**config.mk**
```make
export PLATFORM = asap7
export DESIGN_NAME = arbitro_memoria_compartilhada_flat
export DESIGN_NICKNAME = d
export VERILOG_FILES = /design/src/rtl/arbitro_memoria_compartilhada_if.sv /design/src/rtl/arbitro_memoria_compartilhada.sv /design/src/flat_wrapper.sv
export SDC_FILE = /design/constraint.sdc
export NUM_CORES = 1
export LEC_CHECK = 0
export BUFFER_PORTS_ARGS = -buffer_cell BUFx3_ASAP7_75t_R
export CORE_ASPECT_RATIO = 1.4
export CORE_MARGIN = 3
export CORE_UTILIZATION = 40
export CORNER = WC
export CTS_BUF_LIST = BUFx2_ASAP7_75t_R
export DETAILED_ROUTE_END_ITERATION = 7
export GPL_TIMING_DRIVEN = 0
export PLACE_DENSITY = 0.66
export SYNTH_ARGS = -nofsm -noshare
export SYNTH_HDL_FRONTEND = slang
export SYNTH_SLANG_ARGS = --single-unit
```
**constraint.sdc**
```tcl
# times in ps, capacitances in fF
create_clock -name clock -period 440 [get_ports clock]
set_input_delay 88 -clock clock [delete_from_list [all_inputs] [get_ports clock]]
set_output_delay 88 -clock clock [all_outputs]
set_load 1 [all_outputs]
```
**src/rtl/arbitro_memoria_compartilhada_if.sv**
```systemverilog
// Bus bundle between the shared-memory arbiter, the IF/MEM pipeline stages and the memory.
// slave = arbiter view, master = pipeline/memory view.
interface arbitro_memoria_compartilhada_if;
    logic        if_req;
    logic [31:0] if_addr;
    logic [31:0] if_rdata;
    logic        if_ready;
    logic        d_rd;
    logic        d_wr;
    logic [31:0] d_addr;
    logic [31:0] d_wdata;
    logic [31:0] d_rdata;
    logic        d_ready;
    logic [31:0] address;
    logic [31:0] dadoW;
    logic        lerMem;
    logic        escMem;
    logic [31:0] Mem_out;
    logic        stall_if;
    logic        stall_mem;
    logic        busy;

    modport slave (
        input  if_req, if_addr, d_rd, d_wr, d_addr, d_wdata, Mem_out,
        output if_rdata, if_ready, d_rdata, d_ready, address, dadoW,
               lerMem, escMem, stall_if, stall_mem, busy
    );

    modport master (
        output if_req, if_addr, d_rd, d_wr, d_addr, d_wdata, Mem_out,
        input  if_rdata, if_ready, d_rdata, d_ready, address, dadoW,
               lerMem, escMem, stall_if, stall_mem, busy
    );
endinterface

```
**src/rtl/arbitro_memoria_compartilhada.sv**
```systemverilog
// Arbiter/sequencer for the single-port shared instruction/data memory; data has priority.
// Optional ARB_STARVE_GUARD_EN: after MAX_DATA_RUN data grants with IF waiting, IF is served.
module arbitro_memoria_compartilhada #(
    parameter int MEM_LAT      = 1,
    parameter int MAX_DATA_RUN = 4
) (
    input logic                            clock,
    input logic                            reset,
    arbitro_memoria_compartilhada_if.slave bus
);

    localparam logic [1:0] S_IDLE   = 2'd0;
    localparam logic [1:0] S_ACCESS = 2'd1;
    localparam logic [1:0] S_DONE   = 2'd2;

    localparam logic [3:0] CNT_INIT = 4'(MEM_LAT - 1);

    logic [1:0]  state_q,     state_d;
    logic        grant_d_q,   grant_d_d;    // 1 = data requester owns the transaction
    logic        is_write_q,  is_write_d;
    logic [3:0]  cnt_q,       cnt_d;
    logic [31:0] address_q,   address_d;
    logic [31:0] dadoW_q,     dadoW_d;
    logic [31:0] if_rdata_q,  if_rdata_d;
    logic [31:0] d_rdata_q,   d_rdata_d;

    logic d_req;
    logic force_if;

    assign d_req = bus.d_rd | bus.d_wr;

`ifdef ARB_STARVE_GUARD_EN
    localparam int RUN_W = (MAX_DATA_RUN < 1) ? 1 : $clog2(MAX_DATA_RUN + 1);
    localparam logic [RUN_W-1:0] RUN_MAX = RUN_W'(MAX_DATA_RUN);

    logic [RUN_W-1:0] run_q, run_d;

    assign force_if = bus.if_req && (run_q == RUN_MAX);

    always_comb begin
        run_d = run_q;
        if (state_q == S_IDLE) begin
            if (d_req && !force_if) begin
                // Saturates at the limit; at the limit a waiting IF wins the next grant anyway.
                if (bus.if_req && (run_q != RUN_MAX))
                    run_d = run_q + 1'b1;
            end else if (bus.if_req) begin
                run_d = '0;
            end
        end
    end

    always_ff @(posedge clock) begin
        if (reset) run_q <= '0;
        else       run_q <= run_d;
    end
`else
    assign force_if = 1'b0;
`endif

    // NOTE: every next-state signal starts from its flop value, so no path leaves it unassigned (no latch).
    always_comb begin
        state_d    = state_q;
        grant_d_d  = grant_d_q;
        is_write_d = is_write_q;
        cnt_d      = cnt_q;
        address_d  = address_q;
        dadoW_d    = dadoW_q;
        if_rdata_d = if_rdata_q;
        d_rdata_d  = d_rdata_q;

        case (state_q)
            S_IDLE: begin
                if (d_req && !force_if) begin
                    grant_d_d  = 1'b1;
                    is_write_d = bus.d_wr;      // rd+wr together is a store
                    address_d  = bus.d_addr;
                    dadoW_d    = bus.d_wdata;
                    cnt_d      = CNT_INIT;
                    state_d    = S_ACCESS;
                end else if (bus.if_req) begin
                    grant_d_d  = 1'b0;
                    is_write_d = 1'b0;
                    address_d  = bus.if_addr;
                    cnt_d      = CNT_INIT;
                    state_d    = S_ACCESS;
                end
            end
            S_ACCESS: begin
                if (cnt_q == 4'd0) begin
                    if (!grant_d_q)
                        if_rdata_d = bus.Mem_out;
                    else if (!is_write_q)
                        d_rdata_d = bus.Mem_out;
                    state_d = S_DONE;
                end else begin
                    cnt_d = cnt_q - 4'd1;
                end
            end
            S_DONE: begin
                state_d = S_IDLE;
            end
            default: begin
                state_d = S_IDLE;
            end
        endcase
    end

    // NOTE: sequential state uses non-blocking assignments so all flops update from pre-edge values.
    always_ff @(posedge clock) begin
        if (reset) begin
            state_q    <= S_IDLE;
            grant_d_q  <= 1'b0;
            is_write_q <= 1'b0;
            cnt_q      <= 4'd0;
            address_q  <= 32'd0;
            dadoW_q    <= 32'd0;
            if_rdata_q <= 32'd0;
            d_rdata_q  <= 32'd0;
        end else begin
            state_q    <= state_d;
            grant_d_q  <= grant_d_d;
            is_write_q <= is_write_d;
            cnt_q      <= cnt_d;
            address_q  <= address_d;
            dadoW_q    <= dadoW_d;
            if_rdata_q <= if_rdata_d;
            d_rdata_q  <= d_rdata_d;
        end
    end

    // Strobes and ready pulses decode registered state, so a reset drops them at the same edge.
    assign bus.address   = address_q;
    assign bus.dadoW     = dadoW_q;
    assign bus.lerMem    = (state_q == S_ACCESS) && !is_write_q;
    assign bus.escMem    = (state_q == S_ACCESS) &&  is_write_q;
    assign bus.if_rdata  = if_rdata_q;
    assign bus.d_rdata   = d_rdata_q;
    assign bus.if_ready  = (state_q == S_DONE) && !grant_d_q;
    assign bus.d_ready   = (state_q == S_DONE) &&  grant_d_q;
    assign bus.stall_if  = bus.if_req && !((state_q == S_DONE) && !grant_d_q);
    assign bus.stall_mem = d_req      && !((state_q == S_DONE) &&  grant_d_q);
    assign bus.busy      = (state_q != S_IDLE);

endmodule

```
**src/flat_wrapper.sv**
```systemverilog
// flat-port wrapper written by rule: the top's interface ports become plain ports
module arbitro_memoria_compartilhada_flat 
#(
    parameter int MEM_LAT      = 1,
    parameter int MAX_DATA_RUN = 4
)
  (clock, reset, bus_if_req, bus_if_addr, bus_d_rd, bus_d_wr, bus_d_addr, bus_d_wdata, bus_Mem_out, bus_if_rdata, bus_if_ready, bus_d_rdata, bus_d_ready, bus_address, bus_dadoW, bus_lerMem, bus_escMem, bus_stall_if, bus_stall_mem, bus_busy);
  arbitro_memoria_compartilhada_if bus_i ();
  input logic clock;
  input logic reset;
  input wire logic [$bits(bus_i.if_req)-1:0] bus_if_req;
  input wire logic [$bits(bus_i.if_addr)-1:0] bus_if_addr;
  input wire logic [$bits(bus_i.d_rd)-1:0] bus_d_rd;
  input wire logic [$bits(bus_i.d_wr)-1:0] bus_d_wr;
  input wire logic [$bits(bus_i.d_addr)-1:0] bus_d_addr;
  input wire logic [$bits(bus_i.d_wdata)-1:0] bus_d_wdata;
  input wire logic [$bits(bus_i.Mem_out)-1:0] bus_Mem_out;
  output wire logic [$bits(bus_i.if_rdata)-1:0] bus_if_rdata;
  output wire logic [$bits(bus_i.if_ready)-1:0] bus_if_ready;
  output wire logic [$bits(bus_i.d_rdata)-1:0] bus_d_rdata;
  output wire logic [$bits(bus_i.d_ready)-1:0] bus_d_ready;
  output wire logic [$bits(bus_i.address)-1:0] bus_address;
  output wire logic [$bits(bus_i.dadoW)-1:0] bus_dadoW;
  output wire logic [$bits(bus_i.lerMem)-1:0] bus_lerMem;
  output wire logic [$bits(bus_i.escMem)-1:0] bus_escMem;
  output wire logic [$bits(bus_i.stall_if)-1:0] bus_stall_if;
  output wire logic [$bits(bus_i.stall_mem)-1:0] bus_stall_mem;
  output wire logic [$bits(bus_i.busy)-1:0] bus_busy;
  assign bus_i.if_req = bus_if_req;
  assign bus_i.if_addr = bus_if_addr;
  assign bus_i.d_rd = bus_d_rd;
  assign bus_i.d_wr = bus_d_wr;
  assign bus_i.d_addr = bus_d_addr;
  assign bus_i.d_wdata = bus_d_wdata;
  assign bus_i.Mem_out = bus_Mem_out;
  assign bus_if_rdata = bus_i.if_rdata;
  assign bus_if_ready = bus_i.if_ready;
  assign bus_d_rdata = bus_i.d_rdata;
  assign bus_d_ready = bus_i.d_ready;
  assign bus_address = bus_i.address;
  assign bus_dadoW = bus_i.dadoW;
  assign bus_lerMem = bus_i.lerMem;
  assign bus_escMem = bus_i.escMem;
  assign bus_stall_if = bus_i.stall_if;
  assign bus_stall_mem = bus_i.stall_mem;
  assign bus_busy = bus_i.busy;
  arbitro_memoria_compartilhada #(.MEM_LAT(MEM_LAT), .MAX_DATA_RUN(MAX_DATA_RUN)) u_core (.clock(clock), .reset(reset), .bus(bus_i));
endmodule
```
; After elaboration in Yosys (flattened, before gate mapping)
; Index checks and enable logic that the tools add are counted.
[op_classes]
add_sub_neg = 1
n_mul = 0
div_mod_pow = 0
n_lt_le_gt_ge = 0
n_eq_ne = 5
shifts = 0
muxes = 13
bitwise_logic = 3
reduce_logical = 21
[ops]
columns = operator, n
row1 = $mux 32, 2
row2 = $mux 4, 3
row3 = $pmux 4 s2, 1
row4 = $logic_and 1x1->1, 6
row5 = $mux 2, 3
row6 = $reduce_and 2->1, 3
row7 = $reduce_and 3->1, 2
row8 = $reduce_bool 2->1, 3
row9 = $logic_not 1->1, 4
row10 = $logic_not 4->1, 1
row11 = $pmux 2 s2, 1
row12 = $reduce_and 4->1, 1
row13 = $sub 4x1->4 const B, 1
row14 = $mux 1, 3
row15 = $ne 3x2->1 const B, 1
row16 = $eq 2x1->1 const B, 1
row17 = $eq 2x2->1 const B, 1
row18 = $logic_not 2->1, 1
row19 = $ne 2x1->1 const B, 1
row20 = $ne 2x2->1 const B, 1
row21 = $not 1->1, 2
row22 = $or 1x1->1, 1
[word_totals]
register_bits = 136
latchBits = 0
mem_bits_rw = 0
rom_bits = 0
input_bits = 133
out_inout_bits = 135
word_cells = 51
memories = 0

; Longest topological paths before layout
; Gate-level depths: netlist of the first run.
[depth]
ltp_word = 4
mapped_depth = 8
depth_no_buf = 4

; Worst setup path after synthesis of the first run
; OpenSTA, ideal clock, no wires.
[synth_path]
path_kind = register to register
start = reg u_core.state_q[0]
end = reg u_core.d_rdata_q[10], in the netlist u_core.bus.d_rdata[10]
setup_ps = 7.9
arrival_ps = 392.1
t_required_ps = 432.1
setup_slack_ps = 40.0
path_stages_with_launch = 7
path_buffers = 2
period_less_slack_ps = 400.0
path_cell_list = DFFHQNx1 -> INVx1 -> NAND2x1 -> OR4x2 -> BUFx6f -> OA211x2 -> BUFx6f
[synth_between]
elab_chain_cells = 2
[synth_lines]
columns = item, line
row1 = "start, declared", arbitro_memoria_compartilhada.sv:18  ; logic [1:0] state_q, state_d;
row2 = "start signal, assigned", arbitro_memoria_compartilhada.sv:121  ; state_q <= state_d;
row3 = $eq 2x1->1, arbitro_memoria_compartilhada.sv:72  ; case (state_q)
row4 = $reduce_and 4->1 (no source line), n/a
row5 = "end signal, assigned", arbitro_memoria_compartilhada.sv:128  ; d_rdata_q <= d_rdata_d;
row6 = "end, declared", arbitro_memoria_compartilhada.sv:25  ; logic [31:0] d_rdata_q, d_rdata_d;
; No other way between the ends.
; A chain may end at the register's enable or synchronous reset.

; Worst setup path in the final report of the first run
[layout_path]
start = reg u_core.state_q[0]
end = reg u_core.if_rdata_q[24], in the netlist u_core.bus.if_rdata[24]
[layout_between]
elab_chain_cells = 2
[layout_lines]
columns = item, line
row1 = $eq 2x1->1, arbitro_memoria_compartilhada.sv:72
row2 = $reduce_and 3->1 (no source line), n/a
row3 = "end signal, assigned", arbitro_memoria_compartilhada.sv:127  ; if_rdata_q <= if_rdata_d;
row4 = "end, declared", arbitro_memoria_compartilhada.sv:24  ; logic [31:0] if_rdata_q, if_rdata_d;
; No other way between the ends.

==> metrics.log, run 1 <==
[metrics] WL M4: between 500 and 600 microns
[metrics] failing checks: negative setup slack
[metrics] global route total overflow: 0
[metrics] power per unit of standard cell area: between 5000 and 6000 nW/um^2
[metrics] global-route wire length before repair: roughly 4.4 mm
[metrics] initial DRC count: 150
[metrics] core outline area: approximately 240 sq um
[metrics] Layout Nets: ~1300
[metrics] Avg Vias per Cell: ~6.0
[metrics] Synth Register Bits: about 140
[metrics] per-cell routed wire length: about 2.4 microns
[metrics] count of input and output buffers: approximately 270
[metrics] largest voltage drop on the vdd net: about 1700 uV
[metrics] largest net degree at the start of global routing: 17
[metrics] Worst Setup Path Type: reg2reg
[metrics] Max Fanout on Critical Path: 8
[metrics] kind of end point of the critical path: flop
[metrics] final critical path time including I/O delays and setup: around 460 ps
[metrics] total number of clock tree sinks: 136
[metrics] number of placed I/O pins: between 200 and 300
[metrics] Distinct cells, synth: 24
[metrics] setup-violating endpoint count in the final report: 34
[metrics] Vert. Die Dim: ~25 microns
[metrics] worst-margin pin slew: 95.1 ps
[metrics] fraction of final layout cells sized beyond drive strength 1: 0.632
[metrics] total nets after synthesis: between 900 and 1000
[metrics] Setup crit start kind: flop
[metrics] share of synthesized area occupied by flip-flops and latches: 0.404
[metrics] DRC: 0
[metrics] tightest slew margin relative to the limit: 0.703
[metrics] wire length on M3: ~1.2 mm
[metrics] worst slack on hold paths: ~22 ps
[metrics] placed cell area: approximately 130 sq um
[metrics] highest achievable clock rate: approximately 2200 MHz
[metrics] final weighted congestion in routability-driven placement: ~0.55
[metrics] number of nets with antenna violations after routing: 0
[metrics] clock-pin transition on the worst setup and hold timing paths: roughly 60 ps
[metrics] buffer depth of the longest clock path: 2
[metrics] final worst setup slack: -23.0 ps
[metrics] Avg Synthesized Cell Area: approximately 0.12 sq um
[metrics] Detail Placement HPWL: 2.46 mm
[metrics] total routed wirelength: about 3.0 mm
[metrics] clock buffers created by TritonCTS: 17
[metrics] overall power: 0.755 mW
[metrics] Synthesis Warnings: 1
[metrics] arrival time at the worst endpoint: approximately 570 ps
[metrics] insertion delay to the later sink of the worst-skew pair: around 130 ps
[metrics] Die Area: between 400 and 500 sq um
[metrics] CTS tree: built
[metrics] setup repair after global routing missed its margin: true
[metrics] post-route cell area: 132 sq um
[metrics] overall global routing resource usage: 0.0761
[metrics] count of maximum capacitance violations: 0
[metrics] worst clock skew: roughly 9.9 ps
[metrics] floorplan die width: roughly 19 microns
[metrics] starting utilization of the core area: 0.412
[metrics] maximum level of the CTS H-tree: 4
[metrics] number of search-and-repair iterations in the first detailed-routing pass: 4
[metrics] via count of the first global-routing pass: around 7400
[metrics] post-synthesis cell count: just over 800
[metrics] endpoint required time on the critical path: 546 ps
[metrics] placed cells: ~1200
[metrics] class of the most critical hold timing path: in2reg
[metrics] via count: just under 8000
[metrics] final worst-path cycle share: 1.05
[metrics] sum of routed wire segments on M2: approximately 970 microns
[metrics] clock root buffer: BUFx2_ASAP7_75t_R
[metrics] standard-cell rows: 67
[metrics] leak pwr: around 2100 nW
[metrics] synthesis-to-layout area growth: 34.4%
[metrics] run status: finished with violations
[metrics] count of endpoints failing hold in the final timing report: 0
[metrics] Inserted Diodes: 0
[metrics] post-synthesis instance area: around 98 sq um
[metrics] Filler cells: between 1000 and 1500
[metrics] Finished Layout Cells: roughly 1300
[metrics] max-slew violation count: 0
==> critical path: stages (launching register included) <==
cell and delay, ps:
DFFHQNx1_ASAP7_75t_R 102, BUFx3_ASAP7_75t_R 43, BUFx3_ASAP7_75t_R 29, BUFx6f_ASAP7_75t_R 25, OR5x1_ASAP7_75t_R 73, BUFx6f_ASAP7_75t_R 50, BUFx12f_ASAP7_75t_R 36, NAND2x1_ASAP7_75t_R 14
OA211x2_ASAP7_75t_R 40, BUFx2_ASAP7_75t_R 26
==> final cells by class <==
cell class | instances | area [sq um] | share of cell area
buffer | 183 | 17.0 | 0.128
clock buffer | 19 | 1.39 | 0.0105
clock inverter | 13 | 0.831 | 0.00630
inverter | 139 | 6.20 | 0.0470
multi-input combinational | 363 | 36.6 | 0.277
sequential | 136 | 39.7 | 0.301
tap | 134 | 3.91 | 0.0296
timing repair buffer | 295 | 26.4 | 0.200
==> registers in the layout, indices dropped and copies added, names as in the netlist <==
signal               cells
u_core.grant_d_q         1
u_core.state_q           2
u_core.bus.address      32
u_core.bus.if_rdata     32
u_core.bus.dadoW        32
u_core.bus.d_rdata      32
u_core.is_write_q        1
u_core.cnt_q             4
==> per-layer routing <==
metal,vias up,share of wire,track usage
M7,-,0,0
M6,0,0,0
M5,2,0.091,0.0455
M4,172,0.18,0.0729
M3,471,0.41,0.133
M2,3876,0.32,0.130
M1,3174,-,-
==> path summary, 6_finish.rpt <==
path	start	to	slack [ps]	cells past startpoint
setup / recovery	u_core.state_q[0]$_SDFFE_PP0P_	u_core.bus.if_rdata[24]$_SDFFE_PP0P_	-23	9
hold / removal	bus_Mem_out[17]	u_core.bus.d_rdata[17]$_SDFFE_PP0P_	22	3
setup reg to reg	u_core.state_q[0]$_SDFFE_PP0P_	u_core.bus.if_rdata[24]$_SDFFE_PP0P_	-23	9
hold reg to reg	u_core.cnt_q[3]$_SDFFE_PP0P_	u_core.cnt_q[2]$_SDFFE_PP0P_	112	2
==> cells in the mapped netlist, drive strengths merged <==
master / count / share of area
BUF: 186 / 0.17
INV: 139 / 0.062
DFFHQN: 136 / 0.40
OA211: 130 / 0.15
AO21: 99 / 0.088
NAND2: 37 / 0.033
AND2: 35 / 0.031
OR2: 35 / 0.031
AND3: 7 / 0.0062
NOR2: 4 / 0.0036
OA21: 4 / 0.0042
AND4: 2 / 0.0024
AOI21: 2 / 0.0024
OR3: 2 / 0.0018
OR5: 2 / 0.0024
AND5: 1 / 0.0030
AO221: 1 / 0.0015
OAI22: 1 / 0.0015
OR4: 1 / 0.0012
==> cell usage in the layout, fill, tap and decap left out <==
cell type,instances
INVx5_ASAP7_75t_R,1
OA211x2_ASAP7_75t_R,130
BUFx3_ASAP7_75t_R,289
OR3x1_ASAP7_75t_R,2
NAND2x2_ASAP7_75t_R,2
OR4x2_ASAP7_75t_R,1
DFFHQNx1_ASAP7_75t_R,136
BUFx2_ASAP7_75t_R,159
INVx2_ASAP7_75t_R,11
OR2x2_ASAP7_75t_R,34
NOR2x1_ASAP7_75t_R,4
OR5x1_ASAP7_75t_R,2
AND5x2_ASAP7_75t_R,1
AND2x2_ASAP7_75t_R,34
AO21x1_ASAP7_75t_R,99
AND2x6_ASAP7_75t_R,1
AO221x1_ASAP7_75t_R,1
OA21x2_ASAP7_75t_R,4
INVx3_ASAP7_75t_R,4
NAND2x1_ASAP7_75t_R,35
INVx1_ASAP7_75t_R,135
OR2x4_ASAP7_75t_R,1
AND3x4_ASAP7_75t_R,2
BUFx6f_ASAP7_75t_R,40
BUFx4f_ASAP7_75t_R,2
AND4x2_ASAP7_75t_R,2
INVx4_ASAP7_75t_R,1
AND3x1_ASAP7_75t_R,5
OAI22x1_ASAP7_75t_R,1
AOI21x1_ASAP7_75t_R,2
BUFx12f_ASAP7_75t_R,7
==> cell families after synthesis <==
group,after synthesis,share of synthesized area
buffers and inverters,325,0.228
AO/OA/AOI/OAI,237,0.252
flip-flops,136,0.404
AND/OR/NAND/NOR,126,0.116
==> power by group <==
| group | internal, mW | leakage, nW | switching (mW) | total (mW) |
|---|---|---|---|---|
| Sequential | 0.332 | 373 | 0.0113 | 0.343 |
| Combinational | 0.165 | 1660 | 0.0997 | 0.266 |
| Clock | 0.0413 | 28.9 | 0.104 | 0.146 |
| Total | 0.538 | 2070 | 0.215 | 0.755 |
==> metrics by stage <==
step | utilization | TNS [ps] | setup WS (ps)
detailed placement | 0.526 | 0 | 1.15
finish | 0.554 | -579 | -23.0
floorplan | - | 0 | 40.0
CTS | 0.541 | -38.2 | -15.6
global route | 0.554 | -1112 | -36.8
global placement | 0.526 | 0 | 0.438
==> timing repair <==
action                                  in CTS  in global routing
endpoints found under the setup margin      37                114
endpoints found under the hold margin        3                  1
setup buffers                               10                 10
pin swaps                                    2                 25
resized for setup                           20                 42
gates cloned                                 0                  4
hold buffers                                 3                  1
No activity file was read; power rests on OpenSTA's default activity.
==> run 2, diff against run 1 <==
- CORE_ASPECT_RATIO: 1.4 -> not set
- TNS_END_PERCENT: not set -> 10
==> metrics.log, run 2 (synthesized netlist as in run 1, its figures left out) <==
[metrics] final worst setup slack: -13.4 ps (was -23.0 ps)
[metrics] starting utilization of the core area: 0.409 (was 0.412)
[metrics] number of nets with antenna violations after routing: 0 (unchanged)
[metrics] Max Fanout on Critical Path: 4 (was 8)
[metrics] placed cells: 1205 (was 1225)
[metrics] initial DRC count: 181 (was 150)
[metrics] insertion delay to the later sink of the worst-skew pair: 127 ps (about the same)
[metrics] via count of the first global-routing pass: 7160 (was 7358)
[metrics] Finished Layout Cells: 1269 (was 1282)
[metrics] total number of clock tree sinks: 136 (unchanged)
[metrics] via count: 7652 (was 7695)
[metrics] global route total overflow: 0 (unchanged)
[metrics] clock buffers created by TritonCTS: 17 (unchanged)
[metrics] clock-pin transition on the worst setup and hold timing paths: 71 ps (was 59 ps)
[metrics] area taken by multi-input logic gates: 36.5 sq um (was 36.6 sq um)
[metrics] Setup crit start kind: flop (unchanged)
[metrics] core outline area: 240 sq um (was 238 sq um)
[metrics] power per unit of standard cell area: 5880 nW/um^2 (was 5720 nW/um^2)
[metrics] largest voltage drop on the vdd net: 2000 uV (was 1750 uV)
[metrics] final critical path time including I/O delays and setup: 453 ps (was 463 ps)
[metrics] Detail Placement HPWL: 2.37 mm (was 2.46 mm)
[metrics] worst slack at placement: 5.41 ps (was 1.15 ps)
[metrics] Layout Nets: 1275 (was 1268)
[metrics] highest achievable clock rate: 2210 MHz (was 2160 MHz)
[metrics] overall power: 0.775 mW (was 0.755 mW)
[metrics] setup-violating endpoint count in the final report: 9 (was 34)
[metrics] Total Negative Setup Slacks: -31.4 ps (was -579 ps)
[metrics] reg-to-reg startpoint: u_core.state_q[0]$_SDFFE_PP0P_ (unchanged)
[metrics] most common cell after layout, fill and taps aside: BUFx3_ASAP7_75t_R (unchanged)
[metrics] Vert. Die Dim: 21.7 microns (was 24.5 microns)
[metrics] final weighted congestion in routability-driven placement: 0.529 (was 0.552)
[metrics] number of search-and-repair iterations in the first detailed-routing pass: 4 (unchanged)
[metrics] fraction of final layout cells sized beyond drive strength 1: 0.633 (was 0.632)
[metrics] max-slew violation count: 0 (unchanged)
[metrics] setup repair after global routing missed its margin: true (unchanged)
[metrics] endpoint required time on the critical path: 352 ps (was 546 ps)
[metrics] CTS tree: built (unchanged)
[metrics] HP Start: bus_d_wdata[15] (was bus_Mem_out[17])
[metrics] count of input and output buffers: 267 (unchanged)
[metrics] class of the most critical hold timing path: in2reg (unchanged)
[metrics] Worst Setup Path Type: reg2out (was reg2reg)
[metrics] Avg Vias per Cell: 6.03 (was 6.00)
[metrics] buffer depth of the longest clock path: 2 (unchanged)
[metrics] tightest slew margin relative to the limit: 0.718 (was 0.703)
[metrics] worst-margin pin slew: 90.1 ps (was 95.1 ps)
[metrics] worst clock skew: 11.4 ps (was 9.91 ps)
[metrics] overall global routing resource usage: 0.0726 (was 0.0761)
[metrics] failing checks: negative setup slack (unchanged)
[metrics] global-route wire length before repair: 4.25 mm (was 4.35 mm)
[metrics] Filler cells: 1383 (was 1388)
[metrics] largest net degree at the start of global routing: 17 (unchanged)
[metrics] CP startpoint: u_core.state_q[0]$_SDFFE_PP0P_ (unchanged)
[metrics] per-cell routed wire length: 2.29 microns (was 2.36 microns)
[metrics] leak pwr: 2050 nW (was 2070 nW)
[metrics] worst slack on hold paths: 20.0 ps (was 22.2 ps)
[metrics] sum of routed wire segments on M2: 1.04 mm (was 967 microns)
[metrics] count of endpoints failing hold in the final timing report: 0 (unchanged)
[metrics] floorplan die width: 21.7 microns (was 19.2 microns)
[metrics] run status: finished with violations (unchanged)
[metrics] top library cells by usage in the layout, fill and taps aside: BUFx3_ASAP7_75t_R, BUFx2_ASAP7_75t_R, DFFHQNx1_ASAP7_75t_R (unchanged)
[metrics] count of maximum capacitance violations: 0 (unchanged)
[metrics] sequential cell area: 39.7 sq um (unchanged)
[metrics] final worst-path cycle share: 1.03 (was 1.05)
[metrics] final core occ: 0.549 (was 0.554)
[metrics] number of placed I/O pins: 268 (unchanged)
[metrics] DRC: 0 (unchanged)
[metrics] kind of end point of the critical path: output pin (was flop)
[metrics] total routed wirelength: 2.90 mm (was 3.03 mm)
[metrics] post-route cell area: 132 sq um (about the same)
[metrics] standard-cell rows: 57 (was 67)
[metrics] wire length on M3: 1.11 mm (was 1.24 mm)
[metrics] WL M4: 557 microns (was 546 microns)
[metrics] Max Used Layer: M5
[metrics] arrival time at the worst endpoint: 365 ps (was 569 ps)
[metrics] placed cell area: 125 sq um (about the same)
[metrics] maximum level of the CTS H-tree: 4 (unchanged)
[metrics] Inserted Diodes: 0 (unchanged)
[metrics] clock root buffer: BUFx2_ASAP7_75t_R (unchanged)
[metrics] synthesis-to-layout area growth: 34.3% (was 34.4%)
[metrics] Die Area: 469 sq um (was 472 sq um)
-- run 2: cell types whose count changed in the layout (fill, tap and decap cells not counted), sizes merged --
cell	change
BUF	+6
CKINVDC	+3
INV	-2
-- run 2: path summary, 6_finish.rpt --
kind,end,slack (ps),cells past startpoint
worst min register to register,u_core.cnt_q[2]$_SDFFE_PP0P_,120,2
worst max-delay path,bus_stall_if,-13,4
worst min-delay path,u_core.bus.dadoW[15]$_SDFFE_PP0P_,20,3
worst max register to register,u_core.bus.if_rdata[24]$_SDFFE_PP0P_,-2,8
-- run 2: area by class of cell --
cell class | instances | share of cell area
Multi-Input combinational cell | 363 | 0.276
Buffer | 184 | 0.128
Clock inverter | 14 | 0.0156
Tap cell | 114 | 0.0252
Clock buffer | 18 | 0.00995
Inverter | 139 | 0.0470
Timing Repair Buffer | 301 | 0.197
Sequential cell | 136 | 0.301
-- run 2: critical path, stage by stage (launching register included) --
cell and delay (ps):
DFFHQNx1_ASAP7_75t_R 113, BUFx3_ASAP7_75t_R 43, AND3x4_ASAP7_75t_R 38, NOR2x1_ASAP7_75t_R 15, BUFx3_ASAP7_75t_R 30
-- run 2: what timing repair did --
item	CTS	global route
pin swaps	2	3
endpoints found under the hold margin	3	22
resized for setup	21	11
setup buffers	5	5
hold buffers	3	21
setup endpoints to repair	9	63
-- run 2: power breakdown --
group,switching [mW],leakage [nW],internal [mW]
registers,0.0115,373,0.332
logic,0.0975,1630,0.160
clock network,0.122,41.2,0.0501
total,0.231,2050,0.542
-- run 2: routing by layer --
layer | vias to the layer above | GRT usage
M5 | 0 | 0.0314
M2 | 3876 | 0.136
M4 | 148 | 0.0772
M6 | 0 | 0
M1 | 3188 | -
M3 | 440 | 0.119
M7 | - | 0
==> run 3, diff against run 2 <==
- CTS_BUF_LIST: BUFx2_ASAP7_75t_R -> BUFx8_ASAP7_75t_R BUFx16f_ASAP7_75t_R
==> metrics.log, run 3 (synthesized netlist as in run 1, its figures left out) <==
[metrics] run status: complete, no violations (was finished with violations)
[metrics] insertion delay to the later sink of the worst-skew pair: 111 ps (was 127 ps)
[metrics] M4 capacity usage during global routing: 0.0776 (was 0.0772)
[metrics] M2 Use GR: 0.135 (was 0.136)
[metrics] Reg2Reg Capture Point: u_core.bus.d_rdata[15]$_SDFFE_PP0P_ (was u_core.bus.if_rdata[24]$_SDFFE_PP0P_)
[metrics] Avg Vias per Cell: 6.08 (was 6.03)
[metrics] core outline area: 240 sq um (unchanged)
[metrics] setup repair after global routing missed its margin: true (unchanged)
[metrics] endpoint required time on the critical path: 352 ps (about the same)
[metrics] Layout Nets: 1245 (was 1275)
[metrics] largest stage delay on the critical path: 79 ps (was 113 ps)
[metrics] clock buffers created by TritonCTS: 17 (unchanged)
[metrics] final worst-path cycle share: 0.987 (was 1.03)
[metrics] largest voltage drop on the vdd net: 3470 uV (was 2000 uV)
[metrics] clock root buffer: BUFx8_ASAP7_75t_R (was BUFx2_ASAP7_75t_R)
[metrics] most common cell after layout, fill and taps aside: BUFx3_ASAP7_75t_R (unchanged)
[metrics] CTS tree: built (unchanged)
[metrics] final weighted congestion in routability-driven placement: 0.529 (unchanged)
[metrics] final critical path time including I/O delays and setup: 434 ps (was 453 ps)
[metrics] HP Start: bus_if_req (was bus_d_wdata[15])
[metrics] fraction of final layout cells sized beyond drive strength 1: 0.620 (was 0.633)
[metrics] number of placed I/O pins: 268 (unchanged)
[metrics] max-slew violation count: 0 (unchanged)
[metrics] buffer depth of the longest clock path: 2 (unchanged)
[metrics] tightest slew margin relative to the limit: 0.717 (was 0.718)
[metrics] Max Fanout on Critical Path: 5 (was 4)
[metrics] arrival time at the worst endpoint: 346 ps (was 365 ps)
[metrics] DRC: 0 (unchanged)
[metrics] clock-pin transition on the worst setup and hold timing paths: 18 ps (was 71 ps)
[metrics] global-route track usage on M3: 0.118 (was 0.119)
[metrics] overall global routing resource usage: 0.0725 (was 0.0726)
[metrics] critical path's slowest cell: DFFHQNx1_ASAP7_75t_R (unchanged)
[metrics] class of the most critical hold timing path: in2reg (unchanged)
[metrics] count of maximum capacitance violations: 0 (unchanged)
[metrics] global route total overflow: 0 (unchanged)
[metrics] hold worst-path end: u_core.grant_d_q$_SDFFE_PP0P_ (was u_core.bus.dadoW[15]$_SDFFE_PP0P_)
[metrics] highest achievable clock rate: 2300 MHz (was 2210 MHz)
[metrics] worst-margin pin slew: 90.6 ps (was 90.1 ps)
[metrics] maximum level of the CTS H-tree: 4 (unchanged)
[metrics] via count of the first global-routing pass: 7121 (was 7160)
[metrics] per-cell routed wire length: 2.32 microns (was 2.29 microns)
[metrics] final worst setup slack: 5.70 ps (was -13.4 ps)
[metrics] initial DRC count: 162 (was 181)
[metrics] Hold Path Stages: 3 (unchanged)
[metrics] CP Cell Sequence: BUFx6f > INVx5 > AND3x1 > NOR2x1 > BUFx3 (was BUFx3 > AND3x4 > NOR2x1 > BUFx3)
[metrics] top library cells by usage in the layout, fill and taps aside: BUFx3_ASAP7_75t_R, BUFx2_ASAP7_75t_R, INVx1_ASAP7_75t_R (was BUFx3_ASAP7_75t_R, BUFx2_ASAP7_75t_R, DFFHQNx1_ASAP7_75t_R)
[metrics] via count: 7538 (was 7652)
[metrics] number of search-and-repair iterations in the first detailed-routing pass: 4 (unchanged)
[metrics] overall power: 0.962 mW (was 0.775 mW)
[metrics] sequential cell area: 39.7 sq um (unchanged)
[metrics] floorplan die width: 21.7 microns (unchanged)
[metrics] count of input and output buffers: 267 (unchanged)
[metrics] power per unit of standard cell area: 7260 nW/um^2 (was 5880 nW/um^2)
[metrics] number of nets with antenna violations after routing: 0 (unchanged)
[metrics] Worst Setup Path Type: reg2out (unchanged)
[metrics] global-route wire length before repair: 4.23 mm (was 4.25 mm)
[metrics] total number of clock tree sinks: 136 (unchanged)
[metrics] kind of end point of the critical path: output pin (unchanged)
[metrics] setup-violating endpoint count in the final report: 0 (was 9)
[metrics] worst clock skew: 8.12 ps (was 11.4 ps)
[metrics] CP startpoint: u_core.state_q[1]$_SDFFE_PP0P_ (was u_core.state_q[0]$_SDFFE_PP0P_)
[metrics] Die Area: 469 sq um (unchanged)
[metrics] largest net degree at the start of global routing: 17 (unchanged)
[metrics] Vert. Die Dim: 21.7 microns (unchanged)
[metrics] area taken by multi-input logic gates: 36.2 sq um (was 36.5 sq um)
[metrics] reg-to-reg startpoint: u_core.cnt_q[1]$_SDFFE_PP0P_ (was u_core.state_q[0]$_SDFFE_PP0P_)
[metrics] Inserted Diodes: 0 (unchanged)
[metrics] Filler cells: 1355 (was 1383)
[metrics] standard-cell rows: 57 (unchanged)
[metrics] total routed wirelength: 2.87 mm (was 2.90 mm)
[metrics] worst slack at placement: 5.41 ps (unchanged)
[metrics] worst reg2reg path depth: 6 (was 8)
[metrics] Detail Placement HPWL: 2.37 mm (unchanged)
[metrics] reg-to-reg slack, setup: 12 ps (was -2 ps)
[metrics] Setup crit start kind: flop (unchanged)
[metrics] starting utilization of the core area: 0.409 (unchanged)
[metrics] synthesis-to-layout area growth: 35.0% (was 34.3%)
[metrics] Most Used Layer, Global Route: M2 (unchanged)
[metrics] count of endpoints failing hold in the final timing report: 0 (unchanged)
[metrics] leak pwr: 2080 nW (was 2050 nW)
==> run 3: changes by cell type in the layout (fill, tap and decap cells not counted), sizes merged <==
cell,previous run,this run
BUF,503,472
INV,150,151
==> run 3: cell type report <==
type / count / share of cell area
Sequential cell: 136 / 0.299
Multi-Input combinational cell: 363 / 0.273
Timing Repair Buffer: 271 / 0.178
Buffer: 184 / 0.122
Inverter: 139 / 0.0465
Clock buffer: 17 / 0.0400
Tap cell: 114 / 0.0251
Clock inverter: 15 / 0.0158
==> run 3: worst max-delay path, delay by kind of cell, from the launching register on <==
kind,cells,cell delay (ps)
buf+inv,3,80
flops,1,79
simple gates,2,76
==> run 3: repair_timing <==
action | CTS | global route
endpoints found under the setup margin | 16 | 35
gates cloned | 0 | 0
resized for setup | 4 | 3
hold buffers | 1 | 0
hold endpoints to repair | 3 | 0
setup buffers | 2 | 1
==> run 3: worst max path at each step <==
stage / to / slack (ps)
2_1_floorplan: u_core.bus.d_rdata[10]$_SDFFE_PP0P_ / 40
3_3_place_gp: u_core.bus.d_rdata[15]$_SDFFE_PP0P_ / 5
3_5_place_dp: u_core.bus.d_rdata[15]$_SDFFE_PP0P_ / 5
4_1_cts: bus_busy / -12
5_1_grt: bus_stall_if / -7
6_report: bus_stall_mem / 6
==> run 3: stage by stage <==
stage / instances / setup TNS [ps] / instance area [sq um] / utilization / hold slack, ps
CTS: 1238 / -34.8 / 132 / 0.551 / 19.0
finish: 1239 / 0 / 133 / 0.552 / 21.3
global placement: 1205 / 0 / 125 / 0.520 / 111
global route: 1239 / -15.5 / 133 / 0.552 / 17.0
floorplan: 824 / 0 / 98.2 / - / 79.3
detailed placement: 1205 / 0 / 125 / 0.520 / 112
==> run 3: routing by layer <==
metal	vias to the layer above	routed length, microns	share of wire
M2	3811	1020	0.36
M4	153	565	0.20
M7	-	0	0
M6	0	0	0
M5	0	199	0.069
M1	3128	-	-
M3	446	1090	0.38
==> run 3: power by group <==
group          switching [mW]  internal, mW  total [mW]
registers              0.0114         0.336       0.348
clock network           0.146         0.219       0.365
logic                  0.0949         0.153       0.249
